`src/rtl/imm_encoder.sv`:
```
// imm_encoder: packs register fields and an immediate into a RISC-V instruction word behind a single ready/valid output register.
module imm_encoder #(
  parameter int WIDTH = 32
) (
  input  logic             clk,
  input  logic             rst_n,
  input  logic             in_valid,
  output logic             in_ready,
  input  logic [2:0]       fmt,
  input  logic [4:0]       rd,
  input  logic [4:0]       rs1,
  input  logic [4:0]       rs2,
  input  logic [2:0]       funct3,
  input  logic [6:0]       funct7,
  input  logic [WIDTH-1:0] imm,
  output logic             out_valid,
  input  logic             out_ready,
  output logic [WIDTH-1:0] instr_out,
  output logic             err_out,
  input  logic             cnt_clr,
  output logic [7:0]       err_cnt,
  output logic [15:0]      instr_cnt
);
  logic signed [31:0] w_simm;
  logic               w_shift;
  logic               w_in5;
  logic               w_in12;
  logic               w_in20;
  logic               w_acc;
  logic [6:0]         w_iop;
  logic [31:0]        w_instr;
  logic               w_err;
  logic               r_valid;
  logic [31:0]        r_instr;
  logic               r_err;
  logic [7:0]         r_err_cnt;
  logic [15:0]        r_instr_cnt;
  assign w_simm   = imm;
  assign w_shift  = fmt == 3'd0 && (funct3 == 3'd1 || funct3 == 3'd5);
  assign w_in5    = w_simm >= -16 && w_simm <= 15;
  assign w_in12   = w_simm >= -2048 && w_simm <= 2047;
  assign w_in20   = w_simm >= -524288 && w_simm <= 524287;
  assign w_iop    = fmt == 3'd0 ? 7'b0010011 : fmt == 3'd1 ? 7'b0000011 : 7'b1100111;
  assign in_ready = !r_valid || out_ready;
  assign w_acc    = in_valid && in_ready;
  always_comb begin
    w_instr = 32'h0000_0013;
    w_err   = 1'b1;
    case (fmt)
      3'd0, 3'd1, 3'd5: begin
        w_instr = w_shift ? {funct7, imm[4:0], rs1, funct3, rd, w_iop} : {imm[11:0], rs1, funct3, rd, w_iop};
        w_err   = w_shift ? !w_in5 : !w_in12;
      end
      3'd2: begin
        w_instr = {imm[11:5], rs2, rs1, funct3, imm[4:0], 7'b0100011};
        w_err   = !w_in12;
      end
      3'd3: begin
        w_instr = {imm[11], imm[9:4], rs2, rs1, funct3, imm[3:0], imm[10], 7'b1100011};
        w_err   = funct3[2:1] == 2'b11 ? imm > 32'd4095 : !w_in12;
      end
      3'd4: begin
        w_instr = {imm[19], imm[9:0], imm[10], imm[18:11], rd, 7'b1101111};
        w_err   = !w_in20;
      end
      default: ;
    endcase
  end
  always_ff @(posedge clk or negedge rst_n) begin
    if (!rst_n) begin
      r_valid <= 1'b0;
      r_instr <= '0;
      r_err   <= 1'b0;
    end else if (w_acc) begin
      r_valid <= 1'b1;
      r_instr <= w_instr;
      r_err   <= w_err;
    end else if (out_ready) begin
      r_valid <= 1'b0;
    end
  end
  always_ff @(posedge clk or negedge rst_n) begin
    if (!rst_n) begin
      r_instr_cnt <= '0;
      r_err_cnt   <= '0;
    end else if (cnt_clr) begin
      r_instr_cnt <= {15'd0, w_acc};
      r_err_cnt   <= {7'd0, w_acc && w_err};
    end else if (w_acc) begin
      r_instr_cnt <= r_instr_cnt + 16'd1;
      r_err_cnt   <= w_err && r_err_cnt != 8'hFF ? r_err_cnt + 8'd1 : r_err_cnt;
    end
  end
  assign out_valid = r_valid;
  assign instr_out = r_instr;
  assign err_out   = r_err;
  assign err_cnt   = r_err_cnt;
  assign instr_cnt = r_instr_cnt;
endmodule

```
`config.mk`:
```
export PLATFORM = ihp-sg13g2
export DESIGN_NAME = imm_encoder
export DESIGN_NICKNAME = d
export VERILOG_FILES = /design/src/rtl/imm_encoder.sv
export SDC_FILE = /design/constraint.sdc
export NUM_CORES = 1
export LEC_CHECK = 0
export BUFFER_PORTS_ARGS = -buffer_cell sg13g2_buf_4
export CORE_MARGIN = 20
export CORE_UTILIZATION = 45
export CTS_BUF_LIST = sg13g2_buf_2
export CTS_CLUSTER_DIAMETER = 150
export CTS_CLUSTER_SIZE = 7
export DETAILED_ROUTE_END_ITERATION = 6
export GPL_TIMING_DRIVEN = 0
export PLACE_DENSITY_LB_ADDON = 0.12
export SLEW_MARGIN = 20
export SYNTH_ARGS = -nofsm -noshare
export SYNTH_HDL_FRONTEND = slang
export SYNTH_SLANG_ARGS = --single-unit
```
`constraint.sdc`:
```
create_clock -name clk -period 3.1 [get_ports clk]
set_input_delay 0.62 -clock clk [delete_from_list [all_inputs] [get_ports clk]]
set_output_delay 0.62 -clock clk [all_outputs]
set_load 0.05 [all_outputs]
```
Yosys cells after proc, flatten, opt, wreduce, memory -nomap -nowiden
Cells that the tools add are included.

Logic and storage cells: 56. Output and inout bits: 59. Input port bits: 65. Register bits after elaboration: 58.

Add/sub/neg operators: 2. Reductions and logical operators: 19. Mux-type cells: 14. Equality and inequality tests: 9. Magnitude comparators: 7.

Operators with widths (count): $pmux W32 S4 (1); $ge A32 B12 Y1 const B (1); $ge A32 B20 Y1 const B (1); $ge A32 B5 Y1 const B (1); $gt A32 B12 Y1 const B (1); $le A32 B12 Y1 const B (1); $le A32 B20 Y1 const B (1); $le A32 B5 Y1 const B (1); $mux W16 (2); $mux W32 (1); $mux W8 (3); $add A16 B1 Y16 const B (1); $mux W7 (2); $eq A3 B3 Y1 const B (3); $add A8 B1 Y8 const B (1); $ne A8 B8 Y1 const B (1); $logic_and A1 B1 Y1 (7); $eq A3 B1 Y1 const B (2); $eq A3 B2 Y1 const B (2); $reduce_bool A2 Y1 (3); $logic_not A1 Y1 (4); $mux W1 (4); $pmux W1 S4 (1); $logic_not A3 Y1 (1); 4 further kinds (5).

Logic depth before layout (Yosys ltp)
Gate-level depths: netlist of run 1.

Depth in word-level cells: 9. Mapped depth: 10. Mapped depth without buffers: 7.

Least setup slack after synthesis of run 1
Ideal clock, no wire load.

Kind: input -> register. Start point: in out_ready. End point: reg r_instr_cnt[14], in the netlist instr_cnt[14]. Setup time: 0.122 ns. Slack: 1.154 ns. Stages on the path: 7. Data required time: 2.978 ns. Buffers on the path: 0. Arrival: 1.824 ns. Path through: nand2b_1 -> and4_1 -> nand4_1 -> nor4_2 -> nand4_1 -> xor2_1 -> nor2_1.

Longest elaborated chain between the ends: 3.

RTL lines: start, declared (RTL line 17) `input logic out_ready,`; $logic_or A1 B1 Y1 (RTL line 44) `assign in_ready = !r_valid || out_ready;`; $logic_and A1 B1 Y1 (RTL line 45) `assign w_acc = in_valid && in_ready;`; $reduce_bool A2 Y1 (no line); end signal, assigned (RTL line 87) `r_instr_cnt <= {15'd0, w_acc};`; end signal, assigned (RTL line 90) `r_instr_cnt <= r_instr_cnt + 16'd1;`; end, declared (RTL line 37) `logic [15:0] r_instr_cnt;`.

Every way passes these cells. A chain may end at the register's enable or synchronous reset.

Final worst setup path of run 1
Start point: in fmt[1]. End point: reg r_err_cnt[0], in the netlist err_cnt[0].

Longest elaborated chain between the ends: 7. Elaborated cells between the ends (all ways): 15. Classes of those cells: eq/ne (5); mux (3); reduce/logical (7).

RTL lines: start, declared (RTL line 9) `input logic [2:0] fmt,`; $logic_not A3 Y1 (RTL line 39, 49); $logic_and A1 B1 Y1 (RTL line 39) `assign w_shift = fmt == 3'd0 && (funct3 == 3'd1 || funct3 == 3'd5);`; $mux W1 (RTL line 52) `w_err = w_shift ? !w_in5 : !w_in12;`; $pmux W1 S4 (*) (RTL line 49) `case (fmt)`; $logic_and A1 B1 Y1 (RTL line 91) `r_err_cnt <= w_err && r_err_cnt != 8'hFF ? r_err_cnt + 8'd1 : r_err_cnt;`; $reduce_bool A2 Y1 (no line); $reduce_and A2 Y1 (no line); end signal, assigned (RTL line 88) `r_err_cnt <= {7'd0, w_acc && w_err};`; end signal, assigned (RTL line 91); end, declared (RTL line 36) `logic [7:0] r_err_cnt;`.

Mark *: on every way between the ends. The rest lies on a longest branch, timed or not.

==> results.md, run 1 <==
* VDD IR max at 2.940 mV
* Num CTS Buffers at 17
* Worst Skew at about 14 ps
* Reg clk slew, reported paths at 60 ps
* Final worst-path cycle share at 66.05%
* Largest net degree at the start of global routing at 17
* HP Start: instr_out[28]
* Setup TNS at 0 ps
* Final min period at 2047 ps
* Finished Core Util at 65.62%
* Crit path required time at 3300 ps
* Critical-path cell list: buf_4, buf_1, nor4_1, and2_1, buf_2, o21ai_1, a22oi_1, a221oi_1, buf_4, buf_1, nor2_1, mux2_1
* Tap cell count at 0
* Initial antenna violation count at 0
* Area fraction of the dominant cell type after synthesis at 50.07%
* Maximum buffer depth of the clock tree at 2
* Fin. Hold Viols at 0
* # IOs at 124
* Seq/Total Area, Yosys at 50.07%
* Residual DRC at 0
* Failing checks: max-fanout violations
* Synthesized area at around 5600 sq um
* Metal3 WL at roughly 6.3 mm
* Slew margin rel. at 86.13%
* Initial core utilization at 47.53%
* Fraction of layout cells with a size suffix above 1 at 28.24%
* Reg-to-reg setup timing slack at between 1500 and 2000 ps
* Final GP Congestion at 0.5450
* Outcome: finished, violations left
* Critical path's largest stage delay at 200 ps
* Htree depth at 4
* Cell Rows at 28
* Hold EP: instr_out[28]
* R2R cell count at 7
* Pre-antenna DRT Iters at 4
* Post-cts gate resize count at 0
* CP Max Fanout at 8
* CP Data Arrival Time at ~2300 ps
* Vias in the first global route at around 3200
* First-pass GRT wire length at 23.26 mm
* Placed inst area at between 7000 and 8000 sq um
* CTS root buf: buf_2
* Grt total ovfl at 0
* Slowest stage cell, crit path: nor4_1
* Endpoint class of the critical path: flip-flop
* Post-CTS setup buffers at 0
* Final Setup Violations at 0
* Final Slew Violations at 0
* Final Routed Wirelength at 14.99 mm
* Skew-Pair Late Insertion Delay at slightly above 300 ps
* Routed Antenna Nets at 0
* Cell family contributing the most delay on the critical path: buffers and inverters
* Startpoint Class: input pin
* Leading area contributor after synthesis: dfrbpq_1
* Metal2 Wirelength at 8.054 mm
* Starting DRT DRC Count at 222
* Die Y at 151.3 microns
* Die ar. at between 20000 and 25000 sq um
* Post-route setup slack at 1053 ps
* Core area at 11740 sq um
* Max-cap viol count at 0
* FMAX at around 0.49 GHz
* Worst r2r dst: instr_cnt[14]
* Vias at roughly 3100
* Clk sinks at 57
* Mapped Nets at 405
* GRT Total Usage at 9.011%
* Dpl hpwl at 12.30 mm
* Yosys cell types at 28
* Area growth syn-to-layout at 38.06%
* Top routing layer in use: Metal4
* Leak at around 300 nW
* Worst slack, placed at 770.1 ps
* Die X at 151.3 microns
* Hold_buf cts at 0
* Crit. Startpoint: fmt[1]
* Count of state elements after synthesis at 57
* Number of stages on the worst setup path at 12
* Vias per inst at 6.171
* TritonCTS clock tree: done
* Port Buffers at 120
* DR WL/cell at 29.39 microns
* WS Path Type: in2reg
* Fin nets at 570
* Syn Area/Cell at 16.40 sq um
* R2R Path Start: instr_cnt[1]
* Metal4 wire length at ~650 microns
* Fillers at around 600
* Class of the worst hold path: reg2reg
* Worst Tran Pin Value at ~350 ps
* RSZ-0062 raised after global routing: false
* Synth Instances at 340
* Max-fanout violation count at 1
* PD cells at between 200 and 250 nW/um^2
* Top post-synthesis cells by area: dfrbpq_1 50%, mux2_1 4.9%, a22oi_1 4.9%
* Hold Crit Depth at 2
* Worst path buffer plus inverter count at 5
* Synthesis Warnings at 1
* Post-route cell area at 7700 sq um
* Antenna cells at 0
==> cell usage after synthesis <==
| library cell | n |
|---|---|
| nor4_1 | 7 |
| and3_1 | 2 |
| nor2b_1 | 7 |
| o21ai_1 | 29 |
| and4_1 | 2 |
| dfrbpq_1 | 57 |
| nand4_1 | 10 |
| nor2_1 | 30 |
| xor2_1 | 8 |
| buf_2 | 2 |
| or4_1 | 1 |
| nor4_2 | 2 |
| nand2b_1 | 8 |
| or3_1 | 3 |
| nand3_1 | 9 |
| inv_1 | 20 |
| buf_1 | 15 |
| a22oi_1 | 25 |
| buf_4 | 2 |
| xnor2_1 | 8 |
| nand2_1 | 35 |
| a221oi_1 | 8 |
| a21oi_1 | 15 |
| nor3_2 | 1 |
| nor3_1 | 11 |
| and2_1 | 4 |
| mux2_1 | 15 |
| a21o_1 | 4 |
==> metrics by stage <==
stage / power, W / instances / hold WS [ps]
final: 0.001763 / 510 / 288.5
after global routing: 0.001828 / 510 / 309.0
after CTS: 0.001776 / 510 / 293.8
after detailed placement: 0.001487 / 486 / 278.4
after global placement: 0.001471 / 460 / 275.2
after floorplan: 0.001301 / 340 / 408.0
==> report_power, final <==
part	total, W	switching [W]	internal (W)
logic	0.000376	0.000222	0.000153
clock network	0.000294	0.000181	0.000113
registers	0.00109	0.0000274	0.00107
==> worst max path at each step <==
stage               endpoint  slack, ps
2_1_floorplan  instr_cnt[14]       1150
3_3_place_gp      err_cnt[0]       1030
3_5_place_dp      err_cnt[0]        770
4_1_cts           err_cnt[0]       1100
5_1_grt           err_cnt[0]        950
6_report          err_cnt[0]       1050
==> registers in the layout, indices dropped and copies added, names as in the netlist <==
name,count
instr_out,31
instr_cnt,16
err_cnt,8
err_out,1
out_valid,1
==> worst min-delay path, stage by stage (launching register included) <==
cell      delay (ps)
dfrbpq_1         190
nand2_1           40
o21ai_1           40
==> per-layer routing <==
layer | track usage, % | up-vias
Metal1 | - | 1589
Metal2 | 23.96 | 1476
Metal3 | 12.95 | 82
Metal4 | 0.5527 | 0
Metal5 | 0 | -
==> cell usage in the layout, fill, tap and decap left out, drive strengths merged <==
cell type / count
a21o: 4
a22oi: 25
a21oi: 15
nor3: 12
inv: 27
o21ai: 29
nand3: 9
nand4: 10
nand2: 35
or4: 1
xnor2: 8
a221oi: 8
nor2b: 7
or3: 3
mux2: 15
and3: 2
and4: 2
nor4: 9
buf: 182
nor2: 30
and2: 4
xor2: 8
dfrbpq: 57
nand2b: 8
==> cells by family (layout without fill, tap and decap cells) <==
group / Yosys count / in the layout / share of synthesized area [%]
AOI/OAI and AO/OA: 81 / 81 / 15.01
buffers and inverters: 39 / 209 / 4.750
DFF: 57 / 57 / 50.07
muxes: 15 / 15 / 4.880
and+or+nand+nor: 132 / 132 / 21.12
xor gates and xnor gates: 16 / 16 / 4.165
==> cell type report <==
cell class / count / area [sq um] / area share [%]
Clock buffer: 17 / 154.2 / 2.003
Multi-Input combinational cell: 244 / 2520 / 32.73
Sequential cell: 57 / 2792 / 36.26
Timing Repair Buffer: 146 / 1931 / 25.07
Inverter: 20 / 108.9 / 1.414
Clock inverter: 7 / 38.10 / 0.4948
Buffer: 19 / 156.0 / 2.026
Power figures use the tool's default switching activity.
==> inputs of run 2 (changes only) <==
==> constraint.sdc (replaced) <==
create_clock -name clk -period 1.75 [get_ports clk]
set_input_delay 0.35 -clock clk [delete_from_list [all_inputs] [get_ports clk]]
set_output_delay 0.35 -clock clk [all_outputs]
set_load 0.05 [all_outputs]
==> results.md, run 2 (synthesis results as in run 1) <==
* Register Area at between 2000 and 3000 sq um
* Maximum buffer depth of the clock tree at 2
* PD cells at 404.8 nW/um^2
* Final Slew Violations at 0
* Worst Tran Pin Value at roughly 350 ps
* RSZ-0062 raised after global routing: false
* Final Setup Violations at 0
* Pre-antenna DRT Iters at 4
* Most frequent cells in the layout: 122 x buf_4, 57 x dfrbpq_1, 40 x buf_1, 35 x nand2_1
* Metal4 wire length at roughly 700 microns
* Dpl hpwl at between 10 and 15 mm
* Fillers at 611
* Worst slack, placed at -309.9 ps
* Final min period at around 1700 ps
* CTS root buf: buf_2
* Vias per inst at 6.184
* Fraction of layout cells with a size suffix above 1 at 28.82%
* Area taken by multi-input logic gates at 2535 sq um
* Hold_buf cts at 0
* Metal2 Wirelength at 7.986 mm
* Outcome: finished, violations left
* DR WL/cell at 29.41 microns
* Max-fanout violation count at 1
* TritonCTS clock tree: done
* Class of the worst hold path: in2reg
* Area growth syn-to-layout at 38.35%
* FMAX at between 0.5 and 0.6 GHz
* Die X at approximately 150 microns
* Htree depth at 4
* Metal3 WL at 6.312 mm
* Die ar. at around 23000 sq um
* Cell Rows at 28
* Vias at 3154
* Hold slack at 222.4 ps
* Grt total ovfl at 0
* Num CTS Buffers at 17
* Largest net degree at the start of global routing at 17
* Fin. Hold Viols at 0
* Crit path required time at about 2000 ps
* Tap cell count at 0
* Finished Core Util at 65.75%
* Port Buffers at 120
* Post-route setup slack at roughly 68 ps
* VDD IR max at 5.220 mV
* CP Max Fanout at 8
* Setup TNS at 0 ps
* Leak at 299.4 nW
* Initial antenna violation count at 0
* Final worst-path cycle share at around 96%
* Residual DRC at 0
* Antenna cells at 0
* Final GP Congestion at 0.5450
* Clk sinks at 57
* Vias in the first global route at approximately 3200
* GRT Total Usage at a little under a tenth
* Final Routed Wirelength at 15.00 mm
* Largest register FFs at 31
* Endpoint class of the critical path: flip-flop
* Die Y at 151.3 microns
* Core area at 11740 sq um
* Reg clk slew, reported paths at 60 ps
* Worst Skew at 13.98 ps
* Routed Antenna Nets at 0
* WS Path Type: in2reg
* Startpoint Class: input pin
* First-pass GRT wire length at 23.26 mm
* Starting DRT DRC Count at about 200
* Initial core utilization at 47.53%
* Failing checks: max-fanout violations
* Max-cap viol count at 0
* Overall power at 0.003124 W
* Commonest non-fill, non-tap cell in the layout: buf_4
* Fin nets at 570
* Slew margin rel. at 86.13%
* # IOs at 124
* Post-CTS setup buffers at 0
* CP Data Arrival Time at 1880 ps
* Skew-Pair Late Insertion Delay at 310 ps
==> run 2: cell type report <==
class | count | area share [%]
Buffer | 19 | 2.022
Clock buffer | 17 | 1.999
Clock inverter | 7 | 0.4938
Inverter | 20 | 1.411
Multi-Input combinational cell | 244 | 32.85
Sequential cell | 57 | 36.19
Timing Repair Buffer | 146 | 25.04
==> run 2: worst max-delay path: stages <==
cell	delay (ps)
buf_4	60
buf_2	130
nor4_2	160
and2_1	110
buf_2	110
a21oi_1	80
a22oi_1	100
a221oi_1	110
buf_4	120
buf_1	160
nor4_2	190
mux2_1	190
==> run 2: final timing paths <==
| check | to | from | slack, ps | cells past startpoint |
|---|---|---|---|---|
| setup / recovery | err_cnt[4] | fmt[1] | 70 | 12 |
| hold / removal | out_valid | in_valid | 220 | 2 |
| setup reg to reg | instr_cnt[14] | instr_cnt[1] | 180 | 7 |
| hold reg to reg | instr_out[28] | instr_out[28] | 290 | 2 |
| max in group asynchronous | instr_out[1] | rst_n | 840 | 4 |
| min in group asynchronous | instr_out[26] | rst_n | 400 | 2 |
==> run 2: metrics by stage <==
stage               area (sq um)  instances
floorplan                   5577        340
global placement            7319        460
detailed placement          7508        486
CTS                         7700        510
global route                7717        510
finish                      7717        510
==> run 2: routing by layer <==
layer	vias up	part of all wire, %	track usage, %
Metal1	1590	-	-
Metal2	1476	53	23.96
Metal3	88	42	12.95
Metal4	0	4.7	0.5527
Metal5	-	0	0
==> run 2: timing repair <==
action | CTS | global route
endpoints found under the hold margin | 0 | 0
resized for setup | 0 | 3
endpoints found under the setup margin | 0 | 6
==> run 2: report_power, final <==
part / switching, W / internal, W
clock: 0.000320 / 0.000200
sequential: 0.0000486 / 0.00189
combinational: 0.000394 / 0.000272
